`src/rtl/fifo_pkg.sv`:
```
// Shared types and helpers for the FIFO pointer/flag controller.
package fifo_pkg;

   localparam int unsigned ADDRESS_SIZE_DFLT = 2;
   localparam int unsigned PTR_W             = ADDRESS_SIZE_DFLT + 1;
   localparam logic [31:0] PTR_RST           = '0;

   // Wrap-aware increment: the address field runs 0..depth-1, then clears and flips the wrap bit at bit [aw].
   function automatic logic [31:0] ptr_next(input logic [31:0] ptr,
                                            input int unsigned depth,
                                            input int unsigned aw);
      logic [31:0] amask;
      logic [31:0] addr;
      logic [31:0] wrap;
      amask = (32'd1 << aw) - 32'd1;
      addr  = ptr & amask;
      wrap  = (ptr >> aw) & 32'd1;
      if (addr == depth - 32'd1) return (wrap ^ 32'd1) << aw;
      else                       return (wrap << aw) | (addr + 32'd1);
   endfunction

endpackage

```
`src/rtl/fifo_ptr_inc.sv`:
```
// Single wrap-aware FIFO pointer register; exposes both current and next value so flags can be precomputed.
module fifo_ptr_inc
   import fifo_pkg::*;
#(
   parameter int unsigned DEPTH = 4,
   parameter int unsigned AW    = ADDRESS_SIZE_DFLT,
   parameter int unsigned PW    = PTR_W
) (
   input  logic          clk,
   input  logic          rst_n,
   input  logic          en,
   output logic [PW-1:0] ptr,
   output logic [PW-1:0] ptr_nxt
);

   logic [PW-1:0] ptr_q;
   logic [PW-1:0] ptr_d;

   always_comb begin
      ptr_d = ptr_q;
      if (en) ptr_d = PW'(ptr_next(32'(ptr_q), DEPTH, AW));
   end

   always_ff @(posedge clk) begin
      if (!rst_n) ptr_q <= PW'(PTR_RST);
      else        ptr_q <= ptr_d;
   end

   assign ptr     = ptr_q;
   assign ptr_nxt = ptr_d;

endmodule

```
`src/rtl/fifo_ptr_ctrl.sv`:
```
// Read/write pointer pair with registered full/empty/almost flags and fill count.
// Optional sticky overflow/underflow outputs are enabled with FIFO_PTR_ERR_FLAGS_EN.
module fifo_ptr_ctrl
   import fifo_pkg::*;
#(
   parameter int unsigned MEMORY_DEPTH = 4,
   parameter int unsigned ADDRESS_SIZE = 2,
   parameter int unsigned AF_LEVEL     = 3,
   parameter int unsigned AE_LEVEL     = 1
) (
   input  logic                    clk,
   input  logic                    rst_n,
   input  logic                    wr_req,
   input  logic                    rd_req,
   output logic                    wr_en,
   output logic                    rd_en,
   output logic [ADDRESS_SIZE-1:0] w_addr,
   output logic [ADDRESS_SIZE-1:0] r_addr,
   output logic [ADDRESS_SIZE:0]   w_ptr,
   output logic [ADDRESS_SIZE:0]   r_ptr,
   output logic [ADDRESS_SIZE:0]   count,
   output logic                    full,
   output logic                    empty,
   output logic                    almost_full,
   output logic                    almost_empty
`ifdef FIFO_PTR_ERR_FLAGS_EN
   ,
   output logic                    overflow,
   output logic                    underflow
`endif
);

   localparam int unsigned AW = ADDRESS_SIZE;
   localparam int unsigned PW = ADDRESS_SIZE + 1;

   logic [PW-1:0] w_nxt, r_nxt;
   logic [PW-1:0] count_q, count_d;
   logic          full_q, full_d;
   logic          empty_q, empty_d;
   logic          af_q, af_d;
   logic          ae_q, ae_d;

   assign wr_en = wr_req & ~full_q;
   assign rd_en = rd_req & ~empty_q;

   fifo_ptr_inc #(.DEPTH(MEMORY_DEPTH), .AW(AW), .PW(PW)) u_wptr (
      .clk     (clk),
      .rst_n   (rst_n),
      .en      (wr_en),
      .ptr     (w_ptr),
      .ptr_nxt (w_nxt)
   );

   fifo_ptr_inc #(.DEPTH(MEMORY_DEPTH), .AW(AW), .PW(PW)) u_rptr (
      .clk     (clk),
      .rst_n   (rst_n),
      .en      (rd_en),
      .ptr     (r_ptr),
      .ptr_nxt (r_nxt)
   );

   // Flags come from next-state pointers so they are valid in the same cycle the pointers settle.
   always_comb begin
      count_d = count_q;
      unique case ({wr_en, rd_en})
         2'b10:   count_d = count_q + PW'(1);
         2'b01:   count_d = count_q - PW'(1);
         default: count_d = count_q;
      endcase
      empty_d = (w_nxt == r_nxt);
      full_d  = (w_nxt[AW-1:0] == r_nxt[AW-1:0]) && (w_nxt[AW] != r_nxt[AW]);
      af_d    = (32'(count_d) >= AF_LEVEL);
      ae_d    = (32'(count_d) <= AE_LEVEL);
   end

   always_ff @(posedge clk) begin
      if (!rst_n) begin
         count_q <= '0;
         full_q  <= 1'b0;
         empty_q <= 1'b1;
         af_q    <= (AF_LEVEL == 0);
         ae_q    <= 1'b1;
      end else begin
         count_q <= count_d;
         full_q  <= full_d;
         empty_q <= empty_d;
         af_q    <= af_d;
         ae_q    <= ae_d;
      end
   end

   assign w_addr       = w_ptr[AW-1:0];
   assign r_addr       = r_ptr[AW-1:0];
   assign count        = count_q;
   assign full         = full_q;
   assign empty        = empty_q;
   assign almost_full  = af_q;
   assign almost_empty = ae_q;

`ifdef FIFO_PTR_ERR_FLAGS_EN
   logic ovf_q, ovf_d;
   logic unf_q, unf_d;

   always_comb begin
      ovf_d = ovf_q | (wr_req & full_q);
      unf_d = unf_q | (rd_req & empty_q);
   end

   always_ff @(posedge clk) begin
      if (!rst_n) begin
         ovf_q <= 1'b0;
         unf_q <= 1'b0;
      end else begin
         ovf_q <= ovf_d;
         unf_q <= unf_d;
      end
   end

   assign overflow  = ovf_q;
   assign underflow = unf_q;
`endif

endmodule

```
`config.mk`:
```
export PLATFORM = asap7
export DESIGN_NAME = fifo_ptr_ctrl
export DESIGN_NICKNAME = d
export VERILOG_FILES = /design/src/rtl/fifo_pkg.sv /design/src/rtl/fifo_ptr_inc.sv /design/src/rtl/fifo_ptr_ctrl.sv
export SDC_FILE = /design/constraint.sdc
export NUM_CORES = 1
export LEC_CHECK = 0
export BUFFER_PORTS_ARGS = -buffer_cell BUFx3_ASAP7_75t_R
export CELL_PAD_IN_SITES_DETAIL_PLACEMENT = 0
export CELL_PAD_IN_SITES_GLOBAL_PLACEMENT = 2
export CORE_MARGIN = 1
export CORE_UTILIZATION = 31
export CORNER = BC
export CTS_CLUSTER_SIZE = 16
export DETAILED_ROUTE_END_ITERATION = 12
export MAX_ROUTING_LAYER = M5
export PLACE_DENSITY = 0.76
export SYNTH_ARGS = -nofsm -noshare
export SYNTH_HDL_FRONTEND = slang
export SYNTH_HIERARCHICAL = 1
export SYNTH_MINIMUM_KEEP_SIZE = 0
export SYNTH_SLANG_ARGS = --single-unit
```
`constraint.sdc`:
```
# times in ps, capacitances in fF
create_clock -name clk -period 250 [get_ports clk]
set_input_delay 50 -clock clk [delete_from_list [all_inputs] [get_ports clk]]
set_output_delay 50 -clock clk [all_outputs]
set_load 10 [all_outputs]
```
`asap7_excerpts/config.mk`:
```
# Some lines of asap7/config.mk
# A value set with ?= is a default, which the design's own settings replace.
export DONT_USE_CELLS          = *x1p*_ASAP7* *xp*_ASAP7*
export DONT_USE_CELLS          += SDF* ICG*
export IO_PLACER_H             ?= M4
export IO_PLACER_V             ?= M5
export PLACE_DENSITY ?= 0.60
export MIN_ROUTING_LAYER       ?= M2
export MIN_CLK_ROUTING_LAYER   ?= M4
export MAX_ROUTING_LAYER       ?= M7
```
`asap7_excerpts/tech.lef`:
```
# Some lines of asap7/lef/asap7_tech_1x_201209.lef
LAYER M2
  TYPE ROUTING ;
  DIRECTION HORIZONTAL ;
  WIDTH 0.018 ;
  PITCH 0.045 0.036 ;
END M2
LAYER M3
  TYPE ROUTING ;
  DIRECTION VERTICAL ;
  PITCH 0.036 ;
  WIDTH 0.018 ;
END M3
LAYER M4
  TYPE ROUTING ;
  DIRECTION HORIZONTAL ;
  PITCH 0.048 ;
  WIDTH 0.024 ;
END M4
LAYER M5
  TYPE ROUTING ;
  DIRECTION VERTICAL ;
  PITCH 0.048 ;
  WIDTH 0.024 ;
END M5
LAYER M6
  TYPE ROUTING ;
  DIRECTION HORIZONTAL ;
  PITCH 0.064 ;
  WIDTH 0.032 ;
END M6
LAYER M7
  TYPE ROUTING ;
  DIRECTION VERTICAL ;
  PITCH 0.064 ;
  WIDTH 0.032 ;
  TYPE ROUTING ;
  DIRECTION VERTICAL ;
END M7
# Some lines of asap7/lef/asap7sc7p5t_28_R_1x_220121a.lef
SITE asap7sc7p5t
  CLASS CORE ;
  SIZE 0.054 BY 0.270 ;
END asap7sc7p5t
```
`asap7_excerpts/setRC.tcl`:
```
# Some lines of asap7/setRC.tcl
# Resistance in kohm and capacitance in fF, per um of wire. Final timing uses extracted values instead.
set_layer_rc -layer M2 -resistance 4.62311E-02 -capacitance 1.84542E-01
set_layer_rc -layer M3 -resistance 3.63251E-02 -capacitance 1.53955E-01
set_layer_rc -layer M4 -resistance 2.03083E-02 -capacitance 1.89434E-01
set_layer_rc -layer M5 -resistance 1.93005E-02 -capacitance 1.71593E-01
set_layer_rc -layer M6 -resistance 1.18619E-02 -capacitance 1.76146E-01
set_layer_rc -layer M7 -resistance 1.25311E-02 -capacitance 1.47030E-01
set_wire_rc -signal -resistance 3.23151E-02 -capacitance 1.73323E-01
set_wire_rc -clock -resistance 5.13971E-02 -capacitance 1.44549E-01
```
`asap7_excerpts/cells.lib`:
```
/* Excerpt of the cell library that the flow read, with its values unchanged. It holds, for a
   selection of cell families, the type with the most instances after synthesis of the first run.
   Some cells of the worst setup path after layout of the first run are included. Delay tables are
   given for some arcs of that path, cut to the rows and columns near its slews and loads. Further
   tables are examples, with their first few index points only. Units and nominal conditions, the
   same in each file, are given once. Everything else is left out. */
/* asap7/lib/NLDM/asap7sc7p5t_INVBUF_RVT_FF_nldm_220122.lib.gz */
library (asap7sc7p5t_INVBUF_RVT_FF_nldm_211120) {
  delay_model : table_lookup;
  capacitive_load_unit (1,ff);
  leakage_power_unit : "1pW";
  time_unit : "1ps";
  voltage_unit : "1V";
  nom_temperature : 0;
  nom_voltage : 0.77;
  operating_conditions (PVT_0P77V_0C) {
    process : 1;
    temperature : 0;
    voltage : 0.77;
  }
  lu_table_template (delay_template_7x7_x1) {
    variable_1 : input_net_transition;
    variable_2 : total_output_net_capacitance;
  }
  cell (BUFx3_ASAP7_75t_R) {
    area : 0.08748;
    pin (Y) {
      direction : output;
      function : "A";
      timing () {
        related_pin : "A";
        timing_sense : positive_unate;
        timing_type : combinational;
        cell_fall (delay_template_7x7_x1) {
          index_1 ("20, 40, 80");
          index_2 ("5.76, 11.52");
          values ( \
            "21.196, 26.0084", \
            "26.0286, 30.9357", \
            "32.795, 37.8172" \
          );
        }
      }
    }
    pin (A) {
      direction : input;
      capacitance : 0.693513;
    }
  }
  cell (INVx1_ASAP7_75t_R) {
    area : 0.04374;
    leakage_power () {
      value : 32.6162;
    }
    pin (Y) {
      direction : output;
      function : "!A";
      timing () {
        related_pin : "A";
        timing_sense : negative_unate;
        timing_type : combinational;
        cell_fall (delay_template_7x7_x1) {
          index_1 ("20, 40");
          index_2 ("1.44, 2.88, 5.76");
          values ( \
            "10.1602, 14.3589, 21.2492", \
            "13.0167, 18.6943, 27.2499" \
          );
        }
      }
    }
    pin (A) {
      direction : input;
      capacitance : 0.683716;
    }
  }
}
/* asap7/lib/NLDM/asap7sc7p5t_SIMPLE_RVT_FF_nldm_211120.lib.gz */
library (asap7sc7p5t_SIMPLE_RVT_FF_nldm_250407) {
  lu_table_template (delay_template_7x7) {
    variable_1 : input_net_transition;
    variable_2 : total_output_net_capacitance;
  }
  cell (AND2x2_ASAP7_75t_R) {
    area : 0.08748;
    cell_leakage_power : 91.3895;
    leakage_power () {
      value : 91.3895;
    }
    pin (Y) {
      direction : output;
      function : "(A * B)";
    }
    pin (A) {
      direction : input;
      capacitance : 0.565527;
    }
    pin (B) {
      direction : input;
      capacitance : 0.577011;
    }
  }
  cell (NAND2x1_ASAP7_75t_R) {
    area : 0.08748;
    pin (Y) {
      direction : output;
      function : "(!A) + (!B)";
      timing () {
        related_pin : "A";
        timing_sense : negative_unate;
        timing_type : combinational;
        cell_rise (delay_template_7x7) {
          index_1 ("20, 40");
          index_2 ("1.44, 2.88, 5.76");
          values ( \
            "14.6909, 18.764, 26.4519", \
            "19.5726, 24.8797, 33.49" \
          );
        }
      }
    }
    pin (A) {
      direction : input;
      capacitance : 1.07898;
    }
    pin (B) {
      direction : input;
      capacitance : 1.08055;
    }
  }
  cell (XNOR2x2_ASAP7_75t_R) {
    area : 0.16038;
    cell_leakage_power : 154.365;
    leakage_power () {
      value : 154.365;
    }
    pin (Y) {
      direction : output;
      function : "(A * B) + (!A * !B)";
    }
    pin (A) {
      direction : input;
      capacitance : 1.08224;
    }
    pin (B) {
      direction : input;
      capacitance : 1.01434;
    }
  }
}
/* asap7/lib/NLDM/asap7sc7p5t_SEQ_RVT_FF_nldm_220123.lib */
library (asap7sc7p5t_SEQ_RVT_FF_nldm_220123) {
  lu_table_template (delay_template_7x7) {
    variable_1 : input_net_transition;
    variable_2 : total_output_net_capacitance;
  }
  power_lut_template (passive_power_template_7x1) {
    variable_1 : input_transition_time;
  }
  cell (DFFHQNx1_ASAP7_75t_R) {
    area : 0.2916;
    leakage_power () {
      value : 150.698;
    }
    pin (QN) {
      direction : output;
      function : "IQN";
      timing () {
        related_pin : "CLK";
        timing_sense : non_unate;
        timing_type : rising_edge;
        cell_fall (delay_template_7x7) {
          index_1 ("10, 20");
          index_2 ("2.88, 5.76");
          values ( \
            "43.095, 51.954", \
            "45.8049, 54.6668" \
          );
        }
      }
    }
    pin (CLK) {
      direction : input;
      capacitance : 0.52201;
      internal_power () {
        when : "(!D * !QN)";
        fall_power (passive_power_template_7x1) {
          index_1 ("5, 10, 20");
          values ( \
            "0.729938, 0.724046, 0.718802" \
          );
        }
      }
    }
    pin (D) {
      direction : input;
      capacitance : 0.62135;
    }
    ff (IQN,IQNN) {
      clocked_on : "CLK";
      next_state : "!D";
    }
  }
}
```
Word-level counts from Yosys, hierarchy flattened:

Cells that the tools add are included.

* output and inout bits: 19
* bits in registers: 13
* bits in latches: 0
* memories: 0
* ROM bits: 0
* RAM bits: 0

* mux-type cells: 5
* divide/modulo/power cells: 0
* reduce and logical (&&, ||, !) cells: 1
* order comparisons: 2
* multipliers: 0
* shift operators: 0
* equality and inequality tests: 7
* bitwise operators: 8
* add/subtract/negate cells: 4

Operators with widths (number)
* 3-bit two-way mux: 4
* 2-bit by 1-bit adder with 3-bit output, second input constant: 2
* 2-bit equality test, second input constant: 3
* 3-bit OR: 2
* 3-bit case mux with 2 select lines: 1
* 1-bit inverter: 4
* 3-bit by 1-bit adder with 3-bit output, second input constant: 1
* 3-bit equality test: 1
* 3-bit by 2-bit >= comparator with 1-bit output, second input constant: 1
* 3-bit by 1-bit <= comparator with 1-bit output, second input constant: 1
* 3-bit by 1-bit subtractor with 3-bit output, second input constant: 1
* 1-bit bitwise AND: 2
* 2-bit by 1-bit equality test with 1-bit output, second input constant: 1
* 2-bit equality test: 1
* 1-bit logical AND: 1
* 1-bit inequality test: 1

Logic depth before layout (Yosys ltp):

Gate-level depths: netlist of the first run.

* word-level depth: 6
* mapped depth: 8
* depth with buffers taken out: 8

By module:

The synthesis of the first run kept the hierarchy.

Modules (own cells, without submodules)
* fifo_ptr_ctrl: instances 1, area an instance 5.832 µm², cells an instance 46
* fifo_ptr_inc: instances 2, area an instance 2.187 µm², cells an instance 17

Worst setup path after synthesis of the first run:

No wires, ideal clock.

* path type: in2reg
* from: input wr_req
* to: register full_q, in the netlist full
* library setup time: 15.4 ps
* arrival: 204.1 ps
* stages: 7
* buffers on the path: 0
* path slack: 30.5 ps
* path through: NAND2x1 -> INVx1 -> INVx2 -> OR3x2 -> XNOR2x1 -> XOR2x2 -> AND4x1

* cells in the longest elaborated chain, start to end: 4
* elaborated cells on any way between the ends: 5

Ends and longest elaborated chain
* from (decl): line fifo_ptr_ctrl.sv:13 `input logic wr_req,`
* 1-bit bitwise AND: line fifo_ptr_ctrl.sv:43 `assign wr_en = wr_req & ~full_q;`
* net wr_en: line fifo_ptr_ctrl.sv:15 `output logic wr_en,`
* 3-bit two-way mux: line fifo_ptr_inc.sv:21 `if (en) ptr_d = PW'(ptr_next(32'(ptr_q), DEPTH, AW));`
* net w_nxt[2]: line fifo_ptr_ctrl.sv:36 `logic [PW-1:0] w_nxt, r_nxt;`
* 1-bit inequality test: line fifo_ptr_ctrl.sv:71 `full_d = (w_nxt[AW-1:0] == r_nxt[AW-1:0]) && (w_nxt[AW] != r_nxt[AW]);`
* 1-bit logical AND: line fifo_ptr_ctrl.sv:71
* to (signal assigned): line fifo_ptr_ctrl.sv:85 `full_q <= full_d;`
* to (decl): line fifo_ptr_ctrl.sv:38 `logic full_q, full_d;`

The timed path passes the listed nets, and every way through them passes these cells.
A chain may end at the register's enable or synchronous reset.

Worst setup path after layout of the first run:

* from: register full_q, in the netlist full
* to: output wr_en

* cells in the longest elaborated chain, start to end: 2

Ends and longest elaborated chain (line)
* 1-bit inverter: fifo_ptr_ctrl.sv:43
* 1-bit bitwise AND: fifo_ptr_ctrl.sv:43
* to (decl): fifo_ptr_ctrl.sv:15

No other way between the ends.

The excerpt's cells in the synthesized netlist of the first run:

Instances and area
* DFFHQNx1: number 13, total area 3.791 µm²
* INVx1: number 12, total area 0.525 µm²
* AND2x2: number 9, total area 0.787 µm²
* XNOR2x2: number 6, total area 0.962 µm²
* NAND2x1: number 2, total area 0.175 µm²
* types not in the excerpt (18): number 38, total area 3.966 µm²
* total: number 80, total area 10.206 µm²

Cell delays on the worst setup path of the routed design of the first run:

Loads are pin plus wire capacitance. Wire resistance can move a delay away from a plain table lookup.

* path type: reg2out
* clock arrival at the launching flip-flop: 30.2 ps

Arc by arc
* DFFHQNx1: pins CLK -> QN, edges rise -> fall, input wire delay 0.0 ps, input slew 17.4 ps, output load 2.99 fF, cell delay 45.2 ps, output arrival 75.4 ps
* NAND2x1: pins A -> Y, edges fall -> rise, input wire delay 0.6 ps, input slew 25.9 ps, output load 2.96 fF, cell delay 20.7 ps, output arrival 96.7 ps
* INVx1: pins A -> Y, edges rise -> fall, input wire delay 0.2 ps, input slew 25.8 ps, output load 4.48 fF, cell delay 19.5 ps, output arrival 116.5 ps
* BUFx3: pins A -> Y, edges fall -> fall, input wire delay 0.4 ps, input slew 28.1 ps, output load 10.21 fF, cell delay 26.3 ps, output arrival 143.1 ps

* arrival: 144.2 ps
* data required time: 200.0 ps
* path slack: 55.8 ps

==> flow_summary_export.csv, run 1 <==
group,metric,value,unit
clock_network,clk_pin_slew,17,ps
worst_setup_path,ff2ff_setup_slack,59,ps
layout,drive_above_1_share,56.4,%
grt,grt_max_degree,18,
grt,m3_usage,7.03,%
routing,drt_iter0_drc,8,
synth,syn_inst,80,
grt,grt_usage,5.34,%
worst_setup_path,worst-path-max-fanout,5,
routing,ant_nets,0,
timing,fin_crit_sh,77.7,%
grt,grt_overflow,0,
floorplanning,start_util,33.3,%
clock_network,ctsHoldBuffers,0,
power_and_ir_drop,vdd_drop_max,0.00964,V
worst_hold_path,hold_path.class,"input port to register",
layout,layout_common_cells,"BUFx3 (22), DFFHQNx1 (13), INVx1 (12)",
clock_network,root_buffer,"BUFx2",
layout,syn2layout_area_growth,29.6,%
floorplanning,die_area,59.9,um2
floorplanning,boundaryPins,23,
layout,register_area,3.79,um2
clock_network,h-tree-depth,1,
timing,fmax,5.15,GHz
layout,final_nets,107,
synth,syn-cell-area,10.2,um2
clock_network,cts_resized,0,
routing,via_count,646,
clock_network,cts.sinks,13,
timing,finalCriticalPeriod,194,ps
placed_design,hpwl,138,um
clock_network,cts_setup_buffers,0,
grt,grt_pass1_wl,302,um
worst_setup_path,critPathKind,"register to primary output",
routing,dr.pass1.iters,2,
grt,grt_pass1_vias,714,
worst_setup_path,crit_path_end,"wr_en",
power_and_ir_drop,p_per_area,24500,nW/um2
worst_setup_path,worstSetupEndpointType,"primary output",
synth,ys_ff_latch,13,
worst_setup_path,reg2regPathDepth,7,
timing,maxSlewViolCount,0,
worst_setup_path,arrival,144,ps
synth,syn_nets,85,
layout,diodes,0,
grt,grt_use_m4,1.96,%
floorplanning,die_y,7.74,um
synth,avgSynthCellArea,0.128,um2
worst_setup_path,cp-startpoint,"full",
placed_design,place.gp.congestion,0.543,
timing,rsz0062_at_grt,"false",
power_and_ir_drop,totalPowerFinal,324,uW
power_and_ir_drop,power.leakage,0.00894,uW
worst_setup_path,r2r-end,"almost_full",
synth,synth-warning-count,34,
floorplanning,die_width,7.74,um
floorplanning,core-area,30.6,um2
timing,setup_tns,0,ps
placed_design,portBuffers,22,
timing,whs,34.6,ps
timing,timing.slew.headroom,88.9,%
worst_setup_path,required,200,ps
grt,top_usage_layer,"M2",
routing,via_per_inst,4.58,
clock_network,cts_tree,"built",
synth,ys_types,23,
routing,drc,0,
floorplanning,row_count,20,
timing,setup_viol,0,
worst_setup_path,cp-start-kind,"register",
worst_setup_path,r2r-start,"empty",
clock_network,cts_buffers,3,
routing,drt-total-wl,170,um
job,cap_violations,0,
clock_network,clockBufferDepth,2,
layout,layout_commonest_cell,"BUFx3",
outcome,status,"complete, no violations",
timing,hold_viol,0,
clock_network,clk_latency,30,ps
layout,fillerInstances,165,
timing,finClkSkew,1.43,ps
layout,multi_input_area,5.18,um2
grt,m2_usage,9.08,%
routing,avgRoutedWirePerCell,1.21,um
timing,max_slew.worst_pin.slew,35.7,ps
synth,yosysSeqAreaShare,37.1,%
[critical path: stages, from the launching register on]
cell,delay [ps]
DFFHQNx1,45
NAND2x1,21
INVx1,20
BUFx3,26
[state kept, by name (all words and copies together) (netlist names)]
register      cells
count             3
u_rptr/ptr        3
u_wptr/ptr        3
almost_empty      1
almost_full       1
empty             1
full              1
[synth_stat cells]
library cell	count	area (um2)
NOR2x1	1	0.0875
FAx1	1	0.204
XNOR2x1	3	0.525
AO21x2	2	0.204
AND3x1	3	0.262
OR2x2	1	0.0875
XNOR2x2	6	0.962
DFFHQNx1	13	3.79
OR3x2	2	0.204
OA21x2	1	0.102
INVx1	12	0.525
INVx2	6	0.350
AND5x1	2	0.233
OAI21x1	2	0.233
AND2x2	9	0.787
AND4x1	2	0.204
AO32x1	1	0.117
NAND2x1	2	0.175
XOR2x2	1	0.160
AO221x2	1	0.160
AND2x4	2	0.292
AO21x1	2	0.175
BUFx2	5	0.365
[worst min-delay path by stage]
| stage | from | endpoint | slack (ps) | cells after the start |
|---|---|---|---|---|
| floorplan | count[2] | almost_empty | 48 | 2 |
| global placement | count[2] | almost_empty | 51 | 2 |
| detailed placement | count[2] | almost_empty | 51 | 2 |
| CTS | rst_n | empty | 33 | 2 |
| global route | rst_n | almost_empty | 34 | 2 |
| finish | rst_n | empty | 35 | 2 |
[routing by layer]
metal  part of all wire (%)  wire (um)
M5                      4.7          8
M3                       41         70
M2                       44         74
M6                        0          0
M7                        0          0
M4                      9.4         16
[per-stage QoR]
stage | util [%] | setup slack (ps) | std cells | area, um2
CTS | 43.2 | 54.3 | 141 | 13.2
detailed placement | 42.2 | 37.3 | 137 | 12.9
global route | 43.2 | 48.6 | 141 | 13.2
floorplan | - | 30.5 | 80 | 10.2
global placement | 42.2 | 37.9 | 137 | 12.9
finish | 43.2 | 55.8 | 141 | 13.2
[area by class of cell]
class	count	area share, %
repair buffers	22	14.6
well taps	40	8.82
clock buffers	4	2.21
flip-flops and latches	13	28.7
inverters	18	6.62
multi-input cells	44	39.1
[where the power goes]
group          switching, uW  internal, uW  leakage (uW)
clock network           26.0          21.3      0.000174
logic                    102          66.1       0.00669
registers               8.13           101       0.00207
total                    136           188       0.00894
[kinds of logic after synthesis]
logic type / share of synthesized area [%]
compound gates: 9.71
buf+inv: 12.1
flops: 37.1
simple gates: 22.9
xor+xnor: 16.1
fa+ha+maj: 2.00
No activity file was read; power rests on OpenSTA's default activity.
==> inputs of run 2 (changes only) <==
clock period = 180 ps   (was 250 ps; I/O delays follow)
==> run 2 against run 1 <==
The flow now finishes with violations (negative setup slack); global-route usage shrank 0.56 points; combinational power grew 43%; worst hold slack lost 15 ps; total power grew 41%; clock-buffer cell count is the same; highest routed layer unchanged.
==> flow_summary_export.csv, run 2 (synthesis results as in run 1) <==
group,metric,value,unit
timing,maxSlewViolCount,0,
layout,layout_commonest_cell,"BUFx3",
worst_setup_path,r2r-start,"full",
placed_design,hpwl,143,um
grt,m3_usage,7.51,%
clock_network,h-tree-depth,1,
power_and_ir_drop,vdd_drop_max,0.0119,V
clock_network,cts_tree,"built",
worst_hold_path,whs_path_depth,2,
floorplanning,row_count,20,
power_and_ir_drop,p_int,268,uW
layout,final_nets,116,
worst_hold_path,hold_path.class,"input port to register",
grt,grt_pass1_vias,687,
clock_network,clk_pin_slew,17,ps
worst_setup_path,arrival,204,ps
outcome,violations,"negative setup slack",
worst_setup_path,worstSetupEndpointType,"register",
power_and_ir_drop,p_seq_share,33.1,%
floorplanning,die_width,7.74,um
power_and_ir_drop,clock_power_share,14.2,%
timing,postLayoutSetupSlackWorst,-0.333,ps
outcome,status,"complete, but fails checks",
routing,dr.pass1.iters,2,
timing,finClkSkew,1.57,ps
routing,drt_iter0_drc,6,
power_and_ir_drop,p_sw_share,41.5,%
layout,design_area,14.1,um2
power_and_ir_drop,power.leakage,0.0100,uW
routing,ant_nets,0,
power_and_ir_drop,p_per_area,32400,nW/um2
clock_network,cts_buffers,3,
power_and_ir_drop,pwr-share-comb,52.7,%
timing,setup_viol,1,
placed_design,portBuffers,22,
timing,rsz0062_at_grt,"true",
clock_network,clk_latency,30,ps
timing,timing.slew.headroom,89.3,%
grt,grt_pass1_wl,275,um
timing,finalCriticalPeriod,180,ps
grt,grt_max_degree,18,
grt,top_usage_layer,"M3",
job,cap_violations,0,
worst_setup_path,r2r-end,"almost_full",
clock_network,clockBufferDepth,2,
placed_design,place.gp.congestion,0.492,
routing,drc,0,
worst_setup_path,ff2ff_setup_slack,-0.3,ps
timing,whs,20.0,ps
worst_hold_path,hp-start,"rst_n",
layout,syn2layout_area_growth,38.4,%
placed_design,dpl_cell_area,13.7,um2
layout,drive_above_1_share,62.7,%
routing,via_per_inst,4.64,
grt,grt_use_m4,1.68,%
grt,m2_usage,6.71,%
floorplanning,core-area,30.6,um2
layout,diodes,0,
layout,layout_common_cells,"BUFx3 (30), DFFHQNx1 (13), INVx1 (9), AND2x2 (9), INVx2 (8)",
timing,max_slew.worst_pin.slew,34.2,ps
power_and_ir_drop,p_switching,190,uW
timing,hold_viol,0,
routing,avgRoutedWirePerCell,1.11,um
worst_setup_path,cp-start-kind,"register",
floorplanning,start_util,33.3,%
worst_setup_path,required,203,ps
floorplanning,boundaryPins,23,
clock_network,cts.sinks,13,
grt,grt_usage,4.78,%
timing,fin_crit_sh,100,%
floorplanning,die_area,59.9,um2
worst_setup_path,reg2regPathDepth,7,
clock_network,root_buffer,"BUFx2",
timing,fmax,5.55,GHz
worst_hold_path,min_to,"empty",
routing,via_count,696,
routing,drt-total-wl,167,um
worst_setup_path,critPathKind,"register to register",
layout,fillerInstances,190,
grt,grt_overflow,0,
floorplanning,die_y,7.74,um
worst_setup_path,worst-path-max-fanout,3,
## run 2: cell count changes in the layout (fill, tap and decap cells not counted), sizes merged
cell  delta
BUF      +9
## run 2: worst max path at each step
| stage | startpoint | endpoint | slack, ps |
|---|---|---|---|
| after floorplan | full | full | -11 |
| after global placement | wr_req | almost_full | -8 |
| after detailed placement | wr_req | almost_full | -10 |
| after CTS | full | almost_full | 0.06 |
| after global routing | full | almost_full | -4 |
| final | full | almost_full | -0.3 |
## run 2: cell type report
type	count	area, um2	area share (%)
multi-input combinational	44	5.21	36.8
clock buffer	4	0.292	2.06
sequential	13	3.79	26.8
inverter	18	0.933	6.60
tap	40	1.17	8.26
timing repair buffer	31	2.74	19.4
## run 2: worst max-delay path: stages, from the launching register on
cell and delay (ps):
DFFHQNx1 41, NAND2x1 22, AND2x4 18, FAx1 16
NOR2x1 9, AO32x1 22, XNOR2x1 20, AO221x2 26
## run 2: routing by layer
layer	wire length, um	up-vias
M5	11	0
M6	0	0
M1	-	299
M3	78	31
M4	10	17
M2	66	349
M7	0	-
## run 2: power groups by stage
stage               Combinational (uW)  Sequential, uW  Clock [uW]
floorplan                          193             155           0
global placement                   242             156           0
detailed placement                 242             156           0
CTS                                243             152        66.0
global route                       249             153        68.9
finish                             241             152        64.8
## run 2: per-stage QoR
| step | util (%) | instances | setup TNS [ps] | setup slack, ps | total power (uW) |
|---|---|---|---|---|---|
| global route | 46.1 | 150 | -4.32 | -4.32 | 471 |
| finish | 46.1 | 150 | -0.333 | -0.333 | 458 |
| global placement | 44.8 | 145 | -8.71 | -8.03 | 399 |
| detailed placement | 44.8 | 145 | -13.9 | -10.5 | 399 |
| CTS | 45.8 | 149 | 0 | 0.0630 | 461 |
| floorplan | - | 80 | -20.5 | -11.5 | 349 |
## run 2: what timing repair did
item                                    CTS  global route
pin swaps                                 1             3
endpoints found under the setup margin    1             1
gates resized for setup                   0             1
gates cloned                              0             0
setup buffers                             0             1
hold buffers                              0             0
==> inputs of run 3 (changes only) <==
CELL_PAD_IN_SITES_GLOBAL_PLACEMENT = 1   (was 2)
CORE_UTILIZATION = 34   (was 31)
PLACE_DENSITY = 0.69   (was 0.76)
==> run 3 against run 2 <==
Final cell count shrank 2.0%; sequential power is essentially flat; highest routed layer unchanged; clock power grew 1%; via count shrank 0.57%; combinational power is essentially flat; clock skew grew 0.29 ps; the flow now finishes without violations; largest power group unchanged; total power shrank 0.12%; worst hold slack lost 0.99 ps; sequential cell count is the same.
==> flow_summary_export.csv, run 3 (synthesis results as in run 1) <==
group,metric,value,unit
routing,via_count,692,
worst_setup_path,reg2regPathDepth,7,
floorplanning,row_count,19,
timing,max_slew.worst_pin.slew,34.9,ps
power_and_ir_drop,pwr-share-comb,52.4,%
routing,avgRoutedWirePerCell,1.13,um
routing,m4_length,8,um
timing,fin_crit_sh,99.7,%
routing,top_layer,"M5",
placed_design,portBuffers,22,
worst_setup_path,cp-start-kind,"register",
power_and_ir_drop,vdd_drop_max,0.0136,V
routing,wl_m2,76,um
layout,stdcell_count,147,
grt,grt_pass1_vias,728,
timing,finClkSkew,1.86,ps
power_and_ir_drop,p_int,267,uW
timing,finalCriticalPeriod,179,ps
outcome,status,"complete, no violations",
timing,fmax,5.58,GHz
clock_network,clk_latency,30,ps
worst_hold_path,hold_path.class,"input port to register",
placed_design,placed_cells,142,
clock_network,root_buffer,"BUFx2",
floorplanning,boundaryPins,23,
power_and_ir_drop,p_switching,190,uW
grt,grt_max_degree,18,
power_and_ir_drop,clock_power_share,14.3,%
layout,drive_above_1_share,63.3,%
routing,drt_iter0_drc,1,
clock_network,clk_pin_slew,18,ps
timing,timing.slew.headroom,89.1,%
worst_setup_path,worstSetupEndpointType,"register",
grt,grt_pass1_wl,302,um
floorplanning,die_width,7.48,um
worst_hold_path,whs_path_depth,2,
layout,syn2layout_area_growth,37.6,%
placed_design,place.gp.congestion,0.547,
routing,via_per_inst,4.71,
clock_network,cts.sinks,13,
clock_network,cts_buffers,3,
routing,drt-total-wl,166,um
clock_network,h-tree-depth,1,
placed_design,dpl_cell_area,13.6,um2
grt,grt_usage,5.22,%
power_and_ir_drop,power.leakage,0.0100,uW
layout,layout_common_cells,"BUFx3 (29), DFFHQNx1 (13), INVx1 (9), AND2x2 (9), INVx2 (8)",
layout,layout_commonest_cell,"BUFx3",
placed_design,hpwl,137,um
routing,ant_nets,0,
worst_setup_path,required,205,ps
worst_setup_path,worst-path-max-fanout,3,
timing,whs,19.1,ps
power_and_ir_drop,p_per_area,32600,nW/um2
grt,grt_overflow,0,
floorplanning,core-area,27.7,um2
clock_network,clockBufferDepth,2,
routing,dr_wl_m3,72,um
timing,rsz0062_at_grt,"true",
job,cap_violations,0,
layout,design_area,14.0,um2
timing,hold_viol,0,
clock_network,cts_tree,"built",
layout,diodes,0,
floorplanning,die_y,7.48,um
worst_setup_path,arrival,204,ps
power_and_ir_drop,p_seq_share,33.2,%
power_and_ir_drop,p_sw_share,41.6,%
routing,drc,0,
floorplanning,die_area,55.9,um2
timing,maxSlewViolCount,0,
timing,setup_viol,0,
routing,dr.pass1.iters,2,
worst_setup_path,critPathKind,"register to register",
floorplanning,start_util,36.8,%
layout,final_nets,115,
-- run 3: per-layer routing --
metal	up-vias	track usage (%)
M3	35	7.41
M2	346	9.03
M5	0	1.85
M6	0	-
M7	-	-
M1	296	-
M4	15	1.38
-- run 3: power by group through the flow --
stage               Sequential (uW)  Clock, uW  Combinational [uW]
finish                          152       65.5                 240
global route                    153       70.5                 248
CTS                             152       67.1                 241
detailed placement              156          0                 240
global placement                156          0                 241
floorplan                       155          0                 193
-- run 3: worst max-delay path: stages, from the launching register on --
cell	delay (ps)
DFFHQNx1	46
NAND2x2	18
AND2x4	16
FAx1	16
NOR2x1	9
AO32x1	22
XNOR2x1	20
AO221x2	26
-- run 3: cell type report --
cell class,instances,area [um2]
Fill cell,166,13.7
Multi-Input combinational cell,44,5.26
Sequential cell,13,3.79
Timing Repair Buffer,30,2.65
Tap cell,38,1.11
Inverter,18,0.933
Clock buffer,4,0.292
-- run 3: repair_timing --
item,CTS,global route
resized for setup,0,2
hold buffers,0,0
endpoints found under the setup margin,1,4
setup buffers,1,0
pin swaps,4,3
-- run 3: final timing paths --
check	from	end	slack (ps)
worst min register to register	count[2]	almost_empty	50
worst max-delay path	full	almost_full	0.6
worst min-delay path	rst_n	empty	19
worst max register to register	full	almost_full	0.6
-- run 3: through the flow --
step / setup slack [ps] / util, % / setup TNS [ps] / power, uW
3_3_place_gp: -9.51 / 49.0 / -11.9 / 397
5_1_grt: -4.05 / 50.7 / -4.05 / 472
6_report: 0.628 / 50.7 / 0 / 457
2_1_floorplan: -11.5 / - / -20.5 / 349
4_1_cts: -0.838 / 50.4 / -0.838 / 460
3_5_place_dp: -11.3 / 49.0 / -16.2 / 397
